<file path="src/rtl/lsu_pkg.sv">
// lsu_pkg: shared op encodings, FSM states and access legality check for mem_access_unit
package lsu_pkg;

    localparam logic [2:0] OP_B  = 3'b000;
    localparam logic [2:0] OP_H  = 3'b001;
    localparam logic [2:0] OP_W  = 3'b010;
    localparam logic [2:0] OP_BU = 3'b100;
    localparam logic [2:0] OP_HU = 3'b101;

    typedef enum logic [0:0] {
        S_IDLE  = 1'b0,
        S_WRITE = 1'b1
    } state_t;

    // Unsigned sub-word ops only make sense for loads; halves need even
    // addresses and words need word-aligned addresses.
    function automatic logic access_ok(input logic is_store, input logic [2:0] op, input logic [1:0] a);
        return (op == OP_B) || (op == OP_BU && !is_store) ||
               (op == OP_H && !a[0]) || (op == OP_HU && !is_store && !a[0]) ||
               (op == OP_W && a == 2'b00);
    endfunction

endpackage

</file>
<file path="src/rtl/lsu_lane.sv">
// lsu_lane: combinational byte/half lane extraction with extension for loads and lane merge for stores
//   word       : 32-bit word read from memory
//   addr       : byte offset within the word (little-endian lanes)
//   op         : access size/sign encoding
//   store_data : right-aligned store data (only the low half is ever merged)
//   load_data  : extracted and sign/zero-extended load value
//   merged     : word with the addressed byte/half replaced by store_data
module lsu_lane
    import lsu_pkg::*;
(
    input  logic [31:0] word,
    input  logic [1:0]  addr,
    input  logic [2:0]  op,
    input  logic [15:0] store_data,
    output logic [31:0] load_data,
    output logic [31:0] merged
);

    logic [4:0]  sh;
    logic [7:0]  b;
    logic [15:0] h;

    always_comb begin
        sh        = {addr, 3'b000};
        b         = 8'(word >> sh);
        h         = addr[1] ? word[31:16] : word[15:0];
        load_data = op == OP_B  ? {{24{b[7]}}, b} :
                    op == OP_BU ? {24'h0, b} :
                    op == OP_H  ? {{16{h[15]}}, h} :
                    op == OP_HU ? {16'h0, h} : word;
        merged    = op == OP_H ? (addr[1] ? {store_data, word[15:0]} : {word[31:16], store_data}) :
                    (word & ~(32'hFF << sh)) | ({24'h0, store_data[7:0]} << sh);
    end

endmodule

</file>
<file path="src/rtl/mem_access_unit.sv">
// mem_access_unit: load/store alignment stage converting B/H/W accesses into word-only memory accesses
//   clk, reset   : clock, synchronous active-high reset
//   req          : MEM-stage access request (inputs held while stall=1)
//   isStore, op  : direction and size/sign of the access
//   address      : byte address; storeData: right-aligned store data
//   stall        : combinational pipeline hold during the read half of a sub-word store
//   loadData     : registered extended load result, qualified by loadValid
//   fault        : registered pulse for misaligned access or illegal op
//   memAddress, memDataWrite, memWrite, memRead, memDataRead : word-wide data memory port
module mem_access_unit
    import lsu_pkg::*;
#(
    parameter int ADDR_W = 32
) (
    input  logic              clk,
    input  logic              reset,
    input  logic              req,
    input  logic              isStore,
    input  logic [2:0]        op,
    input  logic [ADDR_W-1:0] address,
    input  logic [31:0]       storeData,
    output logic              stall,
    output logic [31:0]       loadData,
    output logic              loadValid,
    output logic              fault,
    output logic [ADDR_W-1:0] memAddress,
    output logic [31:0]       memDataWrite,
    output logic              memWrite,
    output logic              memRead,
    input  logic [31:0]       memDataRead
);

    state_t            state;
    logic [31:0]       buffer;
    logic [ADDR_W-1:0] waddr;
    logic [ADDR_W-1:0] word_addr;
    logic [31:0]       lane_load;
    logic [31:0]       lane_merged;
    logic              idle;
    logic              ok;
    logic              accept;

    lsu_lane u_lane (
        .word       (memDataRead),
        .addr       (address[1:0]),
        .op         (op),
        .store_data (storeData[15:0]),
        .load_data  (lane_load),
        .merged     (lane_merged)
    );

    // Reset gates the enables so nothing reaches memory while reset is held.
    always_comb begin
        idle         = state == S_IDLE;
        ok           = access_ok(isStore, op, address[1:0]);
        word_addr    = {address[ADDR_W-1:2], 2'b00};
        accept       = idle && req && ok && !reset;
        stall        = idle && req && ok && isStore && op != OP_W;
        memRead      = accept && (!isStore || op != OP_W);
        memWrite     = !reset && (!idle || (accept && isStore && op == OP_W));
        memAddress   = idle ? word_addr : waddr;
        memDataWrite = idle ? storeData : buffer;
    end

    always_ff @(posedge clk) begin
        if (reset) begin
            state     <= S_IDLE;
            loadData  <= '0;
            loadValid <= 1'b0;
            fault     <= 1'b0;
            buffer    <= '0;
            waddr     <= '0;
        end else begin
            loadValid <= accept && !isStore;
            fault     <= idle && req && !ok;
            if (accept && !isStore) loadData <= lane_load;
            if (stall) begin
                buffer <= lane_merged;
                waddr  <= word_addr;
            end
            state <= stall ? S_WRITE : S_IDLE;
        end
    end

endmodule

</file>
<file path="config.mk">
export PLATFORM = asap7
export DESIGN_NAME = mem_access_unit
export DESIGN_NICKNAME = d
export VERILOG_FILES = /design/src/rtl/lsu_pkg.sv /design/src/rtl/lsu_lane.sv /design/src/rtl/mem_access_unit.sv
export SDC_FILE = /design/constraint.sdc
export NUM_CORES = 1
export LEC_CHECK = 0
export ABC_AREA = 0
export BUFFER_PORTS_ARGS = -buffer_cell BUFx4_ASAP7_75t_R
export CAP_MARGIN = 20
export CORE_ASPECT_RATIO = 0.8
export CORE_MARGIN = 3
export CORE_UTILIZATION = 50
export CORNER = TC
export CTS_BUF_LIST = BUFx2_ASAP7_75t_R BUFx4_ASAP7_75t_R BUFx8_ASAP7_75t_R
export CTS_CLUSTER_SIZE = 20
export DETAILED_ROUTE_END_ITERATION = 10
export PLACE_DENSITY = 0.76
export REMOVE_ABC_BUFFERS = 1
export SETUP_SLACK_MARGIN = 5.0
export SYNTH_ARGS = -nofsm -noshare
export SYNTH_HDL_FRONTEND = slang
export SYNTH_SLANG_ARGS = --single-unit
</file>
<file path="constraint.sdc">
# times in ps, capacitances in fF
create_clock -name clk -period 490 [get_ports clk]
set_input_delay 49 -clock clk [delete_from_list [all_inputs] [get_ports clk]]
set_output_delay 49 -clock clk [all_outputs]
set_load 2 [all_outputs]
</file>
==> results of run 1 <==
-- cell families (layout without fill, tap and decap cells) --
logic type	count (synthesis)	after routing
AO/OA/AOI/OAI	257	257
buffers and inverters	116	283
flip-flops	97	97
other	1	2
AND/OR/NAND/NOR	208	208
-- power by group through the flow --
| stage | combinational, mW | sequential (mW) | clock [mW] |
|---|---|---|---|
| after global placement | 0.140 | 0.260 | 0 |
| after detailed placement | 0.141 | 0.261 | 0 |
| final | 0.141 | 0.250 | 0.131 |
| after floorplan | 0.0777 | 0.261 | 0 |
| after CTS | 0.141 | 0.250 | 0.134 |
| after global routing | 0.147 | 0.251 | 0.140 |
-- routing by layer --
metal  wire [µm]  share of wire  global-route usage  vias up
M7             0              0                   0        -
M6             0              0                   0        4
M5           234          0.090              0.0445        4
M4           402           0.15              0.0533      151
M3          1060           0.41               0.148      551
M2           900           0.35               0.176     3661
M1             -              -                   -     2696
-- state kept, by name, summed over array words and instances, names as in the netlist --
register / cells
state: 1
loadValid: 1
loadData: 32
waddr: 30
fault: 1
buffer: 32
-- synth_stat cells, drive strengths merged --
library cell and count:
AO222 7, OR3 10, AOI21 7, OR4 9, DFFHQN 97, OAI22 9, AO31 1, NAND2 80
NOR3 1, AND4 10, INV 62, OA21 76, OR2 3, NOR2 30, OA211 42, AO21 72
OAI21 2, AND3 4, AO211 1, AND2 61, BUF 54, AO32 2, AO22 22, OA222 7
TIELO 1, AO221 9
-- stage by stage --
stage	TNS (ps)	worst slack, ps	std cells	cell area (µm²)	hold slack, ps
floorplan	-7887	-147	626	78.6	51.4
global placement	0	87.2	913	102	52.7
detailed placement	0	76.0	913	102	53.0
CTS	0	90.7	929	104	7.95
global route	0	76.7	929	104	5.29
finish	0	90.1	929	104	10.2
-- worst max-delay path by stage --
stage | startpoint | endpoint | slack [ps] | depth (start not counted)
global placement | address[1] | loadData[29] | 87 | 7
finish | state | memAddress[17] | 90 | 5
CTS | state | memAddress[17] | 91 | 5
global route | state | memAddress[17] | 77 | 5
floorplan | state | memAddress[10] | -147 | 3
detailed placement | address[1] | loadData[29] | 76 | 7
-- worst max-delay path, cell delays in order (launching register included) --
cell and delay, ps:
DFFHQNx2 91, INVx3 62, BUFx3 56, NAND2x1 14
OA21x2 18, BUFx4 27
-- final cells by class --
| class | instances | area (µm²) | share of cell area |
|---|---|---|---|
| Timing Repair Buffer | 205 | 21.0 | 0.202 |
| Clock inverter | 5 | 0.685 | 0.00659 |
| Clock buffer | 11 | 1.17 | 0.0112 |
| Multi-Input combinational cell | 465 | 47.5 | 0.457 |
| Inverter | 62 | 2.83 | 0.0272 |
| Tap cell | 82 | 2.39 | 0.0230 |
| Sequential cell | 97 | 28.3 | 0.272 |
| Tie cell | 2 | 0.0875 | 0.000842 |
==> impl_metrics.env, run 1 <==
export IMPL_cellPowerDensity_nw_per_um2=5030
export IMPL_drt_initial_drc_count=193
export IMPL_cts_tree="built"
export IMPL_critical_path_arrival_ps=351
export IMPL_io_buffers=201
export IMPL_wirelength_mm=2.60
export IMPL_dr_total_vias=7067
export IMPL_grt_usage=0.0850
export IMPL_power_uw=523
export IMPL_power_frac_comb=0.270
export IMPL_synth_xor_area_frac=0
export IMPL_synth_comb_area_leader="compound AO/OA/AOI/OAI gates"
export IMPL_p_clk_frac=0.251
export IMPL_vdd_drop_max_mv=1.90
export IMPL_final_common_cell="BUFx4"
export IMPL_critPathKind="flop to primary output"
export IMPL_r2r_start="state"
export IMPL_grt_max_degree=69
export IMPL_path_max_fanout=31
export IMPL_cts_sinks=97
export IMPL_dpl_hpwl_mm=2.09
export IMPL_fp_dieArea_um2=357
export IMPL_wire_per_inst_um=2.79
export IMPL_place_gp_congestion=0.582
export IMPL_htree_levels=3
export IMPL_outcome="finished clean"
export IMPL_hold_path_depth=3
export IMPL_netSwitchingPower_uw=152
export IMPL_overflow=0
export IMPL_p_leak_nw=99.4
export IMPL_rsz0062_at_grt="false"
export IMPL_nFillCells=840
export IMPL_period_share=0.816
export IMPL_cts_root_buffer="BUFx4"
export IMPL_dr_pass1_iters=4
export IMPL_num_antenna_cells=0
export IMPL_netlist_instances=679
export IMPL_start_util=0.521
export IMPL_intPower_uw=371
export IMPL_drc_errors=0
export IMPL_ys_seq_elements=97
export IMPL_p_seq_frac=0.479
export IMPL_grt_pass1_vias=6533
export IMPL_die_x_um=20.4
export IMPL_min_period_ps=400
export IMPL_min_from="memDataRead[20]"
export IMPL_synth_simple_area_share=0.225
export IMPL_die_h_um=17.5
export IMPL_swShare=0.290
export IMPL_end_kind="primary output"
export IMPL_min_to="buffer[20]"
export IMPL_final_cell_mix="BUFx4, DFFHQNx1, NAND2x1"
export IMPL_maxCapViolations=0
export IMPL_synth_top_area_share=0.341
export IMPL_path_clk_slew_ps=29
export IMPL_hold_violations=0
export IMPL_netlist_area_um2=82.9
export IMPL_area_growth_pct=25.4
export IMPL_max_clock_freq_mhz=2500
export IMPL_synth_distinct_cells=33
export IMPL_synth_compound_area_frac=0.348
export IMPL_r2r_setup_slack_ps=113
export IMPL_cts_setup_buffers=0
export IMPL_synthTopCellsByArea="DFFHQNx1, OA21x2, NAND2x1"
export IMPL_slew_headroom=0.226
export IMPL_clk_path_buf_depth=2
export IMPL_cts_buffers_inserted=9
export IMPL_postSynthAreaPerCell_um2=0.122
export IMPL_grt_pass1_wl_mm=3.78
export IMPL_drtAntennaViolNets=0
export IMPL_crit_required_ps=441
export IMPL_r2r_worst_path_cells=6
export IMPL_r2r_end="loadData[26]"
export IMPL_start_kind="flop"
export IMPL_setup_viol=0
export IMPL_yosys_warnings=1
export IMPL_yosysTopAreaCell="DFFHQNx1"
export IMPL_hold_path_class="primary input to flop"
export IMPL_worstSkewPairLatency_ps=67
export IMPL_row_count=41
export IMPL_skew_ps=4.68
export IMPL_cts_resized=0
export IMPL_synthAdderAreaFrac=0
export IMPL_io_pin_count=204
export IMPL_tightestPinTransition_ps=248
export IMPL_yosysSeqAreaShare=0.341
export IMPL_fin_nets=945
export IMPL_utilization=0.653
export IMPL_drv_slew=0
export IMPL_core_area_um2=159
export IMPL_drive_above_1_share=0.515
export IMPL_via_per_inst=7.61
export IMPL_hold_buffers=0
Power figures use the tool's default switching activity.
==> inputs of run 2 (changes only) <==
CORE_UTILIZATION = 49   (was 50)
PLACE_DENSITY = 0.77   (was 0.76)
clock period = 350 ps   (was 490 ps; I/O delays follow)
==> impl_metrics.env, run 2 (same netlist as run 1, synthesis figures left out) <==
export IMPL_rsz0062_at_grt="true"
export IMPL_whs_ps=2.88
export IMPL_intPower_uw=542
export IMPL_stdcell_area_um2=109
export IMPL_dr_pass1_iters=4
export IMPL_dpl_cell_area_um2=103
export IMPL_clk_path_buf_depth=2
export IMPL_grt_usage=0.0854
export IMPL_drive_above_1_share=0.541
export IMPL_netSwitchingPower_uw=217
export IMPL_final_cells=979
export IMPL_skew_ps=3.82
export IMPL_power_uw=758
export IMPL_cts_root_buffer="BUFx4"
export IMPL_slew_headroom=0.551
export IMPL_crit_required_ps=315
export IMPL_start_util=0.505
export IMPL_vdd_drop_max_mv=3.50
export IMPL_htree_levels=3
export IMPL_io_pin_count=204
export IMPL_row_count=42
export IMPL_nFillCells=861
export IMPL_setup_tns_ps=0
export IMPL_period_share=0.971
export IMPL_hold_path_class="primary input to flop"
export IMPL_dpl_hpwl_mm=2.13
export IMPL_hold_violations=0
export IMPL_grt_pass1_vias=6734
export IMPL_num_antenna_cells=0
export IMPL_core_area_um2=164
export IMPL_p_seq_frac=0.462
export IMPL_setup_viol=0
export IMPL_critPathKind="flop to primary output"
export IMPL_path_cells="BUFx12f -> BUFx10 -> AND2x2 -> AO21x1 -> BUFx4"
export IMPL_path_clk_slew_ps=29
export IMPL_place_gp_congestion=0.592
export IMPL_crit_family="buffers and inverters"
export IMPL_dr_total_vias=7385
export IMPL_crit_buf_inv=3
export IMPL_area_growth_pct=31.1
export IMPL_slowest_stage="DFFHQNx2"
export IMPL_outcome="finished clean"
export IMPL_maxCapViolations=0
export IMPL_die_x_um=20.5
export IMPL_drc_errors=0
export IMPL_drv_slew=0
export IMPL_fp_dieArea_um2=362
export IMPL_cts_buffers_inserted=9
export IMPL_worstSkewPairLatency_ps=67
export IMPL_power_frac_comb=0.274
export IMPL_wire_per_inst_um=2.74
export IMPL_via_per_inst=7.54
export IMPL_overflow=0
export IMPL_cellPowerDensity_nw_per_um2=6980
export IMPL_tightestPinTransition_ps=144
export IMPL_end_kind="primary output"
export IMPL_die_h_um=17.6
export IMPL_dpl_cell_count=923
export IMPL_swShare=0.286
export IMPL_grt_max_degree=61
export IMPL_p_clk_frac=0.264
export IMPL_grt_pass1_wl_mm=3.89
export IMPL_critical_path_arrival_ps=305
export IMPL_start_kind="flop"
export IMPL_final_common_cell="BUFx4"
export IMPL_p_leak_nw=106
export IMPL_cts_sinks=97
export IMPL_fin_nets=993
export IMPL_cp_slowest_stage_delay_ps=79
export IMPL_io_buffers=201
export IMPL_top_regs="buffer (32), loadData (32), waddr (30)"
export IMPL_min_period_ps=340
export IMPL_wirelength_mm=2.68
export IMPL_drtAntennaViolNets=0
export IMPL_path_max_fanout=29
export IMPL_max_clock_freq_mhz=2940
export IMPL_drt_initial_drc_count=204
export IMPL_cts_tree="built"
export IMPL_final_cell_mix="BUFx4, DFFHQNx1, NAND2x1"
## run 2: changes by cell type in the layout (fill, tap and decap cells not counted), moves of 2 or more
cell	before	now
BUFx10	0	3
BUFx2	1	32
BUFx3	2	13
BUFx8	1	3
CKINVDCx5p33	0	2
INVx3	3	1
INVx4	2	0
INVx5	0	2
## run 2: repair_timing
item / in CTS / in global routing
hold buffers: 10 / 22
endpoints found under the hold margin: 10 / 22
setup endpoints to repair: 45 / 41
setup buffers: 0 / 8
gates resized for setup: 10 / 5
cloned: 0 / 0
## run 2: area by class of cell
| type | instances | area, µm² | share of cell area |
|---|---|---|---|
| timing repair buffer | 253 | 25.3 | 0.233 |
| inverter | 62 | 2.83 | 0.0260 |
| clock inverter | 4 | 0.802 | 0.00738 |
| multi-input combinational | 465 | 47.5 | 0.437 |
| tie | 2 | 0.0875 | 0.000805 |
| tap | 84 | 2.45 | 0.0225 |
| clock buffer | 12 | 1.44 | 0.0133 |
| sequential | 97 | 28.3 | 0.260 |
## run 2: worst paths after layout
check / startpoint / to / slack (ps) / depth (start not counted)
worst max-delay path: state / memDataWrite[5] / 10 / 5
worst max register to register: state / buffer[5] / 27 / 8
worst min register to register: buffer[16] / buffer[16] / 52 / 1
worst min-delay path: reset / waddr[20] / 3 / 3
## run 2: power groups by stage
stage / Sequential (mW) / Clock, mW / Combinational, mW
after CTS: 0.350 / 0.201 / 0.202
final: 0.350 / 0.200 / 0.208
after global placement: 0.364 / 0 / 0.197
after detailed placement: 0.365 / 0 / 0.199
after global routing: 0.351 / 0.211 / 0.216
after floorplan: 0.365 / 0 / 0.109
## run 2: stage by stage
stage	utilization	setup slack, ps
4_1_cts	0.646	9.50
6_report	0.662	10.2
3_3_place_gp	0.627	35.8
2_1_floorplan	-	-273
3_5_place_dp	0.627	26.9
5_1_grt	0.662	4.35
## run 2: worst reg2reg max path: stages (launching register included)
cell and delay [ps]:
DFFHQNx2 79, AND2x2 33, OA211x2 41, NAND2x2 20, INVx5 17, BUFx6f 23, NAND2x2 32, INVx3 40
AO22x1 38
## run 2: metal layers
layer	GRT usage	routed length [µm]
M3	0.150	1110
M6	0	0
M2	0.167	878
M5	0.0506	280
M7	0	0
M4	0.0546	413
==> inputs of run 3 (changes only) <==
RECOVER_POWER = 50   (was default)
==> impl_metrics.env, run 3 (same netlist as run 1, synthesis figures left out) <==
export IMPL_outcome="finished clean"
export IMPL_r2r_setup_slack_ps=12
export IMPL_dpl_cell_count=923
export IMPL_min_period_ps=339
export IMPL_drv_slew=0
export IMPL_dr_total_vias=7329
export IMPL_route_m4_wl_um=411
export IMPL_num_antenna_cells=0
export IMPL_multi_input_area_um2=47.4
export IMPL_grt_max_degree=61
export IMPL_whs_ps=3.10
export IMPL_max_clock_freq_mhz=2950
export IMPL_crit_required_ps=315
export IMPL_final_common_cell="BUFx4"
export IMPL_place_gp_congestion=0.592
export IMPL_setup_tns_ps=0
export IMPL_rsz0062_at_grt="true"
export IMPL_start_kind="flop"
export IMPL_dp_slack_ps=26.9
export IMPL_hold_violations=0
export IMPL_drc_errors=0
export IMPL_drt_initial_drc_count=209
export IMPL_cts_tree="built"
export IMPL_maxCapViolations=0
export IMPL_wl_m3_mm=1.11
export IMPL_m2_usage=0.167
export IMPL_die_x_um=20.5
export IMPL_htree_levels=3
export IMPL_drt_m2_wl_um=871
export IMPL_dr_pass1_iters=4
export IMPL_io_pin_count=204
export IMPL_cts_root_buffer="BUFx4"
export IMPL_path_max_fanout=29
export IMPL_vdd_drop_max_mv=3.50
export IMPL_gr_usage_m3=0.150
export IMPL_path_clk_slew_ps=30
export IMPL_row_count=42
export IMPL_tightestPinTransition_ps=143
export IMPL_grt_pass1_wl_mm=3.89
export IMPL_cts_sinks=97
export IMPL_power_uw=758
export IMPL_wirelength_mm=2.68
export IMPL_cts_buffers_inserted=9
export IMPL_drtAntennaViolNets=0
export IMPL_overflow=0
export IMPL_busiest_layer="M2"
export IMPL_top_regs="buffer (32), loadData (32), waddr (30)"
export IMPL_critPathKind="flop to primary output"
export IMPL_grt_usage=0.0854
export IMPL_critical_path_arrival_ps=304
export IMPL_setup_slack_ps=10.8
export IMPL_final_cell_mix="BUFx4, DFFHQNx1, NAND2x1"
export IMPL_via_per_inst=7.49
export IMPL_p_leak_nw=106
export IMPL_grtUsagem4=0.0546
export IMPL_dpl_hpwl_mm=2.13
export IMPL_fin_nets=993
export IMPL_period_share=0.969
export IMPL_setup_viol=0
export IMPL_grt_pass1_vias=6734
export IMPL_area_growth_pct=30.9
export IMPL_wire_per_inst_um=2.73
export IMPL_fp_dieArea_um2=362
export IMPL_die_h_um=17.6
export IMPL_skew_ps=3.86
export IMPL_io_buffers=201
export IMPL_final_cells=979
export IMPL_worstSkewPairLatency_ps=67
export IMPL_nFillCells=868
export IMPL_hold_path_class="primary input to flop"
export IMPL_cellPowerDensity_nw_per_um2=6980
export IMPL_drive_above_1_share=0.540
export IMPL_seq_area_um2=28.3
export IMPL_core_area_um2=164
export IMPL_slew_headroom=0.552
export IMPL_end_kind="primary output"
export IMPL_clk_path_buf_depth=2
export IMPL_start_util=0.505
## run 3: critical path, stage by stage, from the launching register on
cell and delay, ps:
DFFHQNx2 79, BUFx12f 31, BUFx10 33, AND2x2 30
AO21x1 21, BUFx4 27
## run 3: final timing paths
kind / start / end / depth (start not counted)
worst max-delay path: state / memDataWrite[5] / 5
worst min-delay path: reset / waddr[20] / 3
worst max register to register: state / buffer[5] / 8
worst min register to register: buffer[16] / buffer[16] / 1
## run 3: what timing repair did
| action | in CTS | in global routing |
|---|---|---|
| setup buffers | 0 | 8 |
| hold endpoints to repair | 10 | 22 |
| hold buffers | 10 | 22 |
| resized for setup | 10 | 5 |
| setup endpoints to repair | 45 | 41 |
## run 3: area by class of cell
type,instances,area share
multi-input combinational,465,0.437
sequential,97,0.261
inverter,62,0.0261
tap,84,0.0226
tie,2,0.000807
clock inverter,4,0.00739
clock buffer,12,0.0133
timing repair buffer,253,0.232
## run 3: layer usage
layer,vias up,part of all wire
M7,-,0
M5,0,0.10
M2,3770,0.33
M3,606,0.42
M1,2792,-
M6,0,0
M4,161,0.15
## run 3: through the flow
stage,utilization,cell area (µm²)
2_1_floorplan,-,78.6
3_5_place_dp,0.627,103
5_1_grt,0.661,108
3_3_place_gp,0.627,103
4_1_cts,0.646,106
6_report,0.661,108
## run 3: report_power, final
| group | leakage [nW] | switching, mW | total (mW) | internal, mW |
|---|---|---|---|---|
| Clock | 2.25 | 0.118 | 0.200 | 0.0820 |
| Sequential | 21.5 | 0.00748 | 0.350 | 0.343 |
| Combinational | 81.9 | 0.0904 | 0.207 | 0.117 |
| Total | 106 | 0.216 | 0.758 | 0.541 |
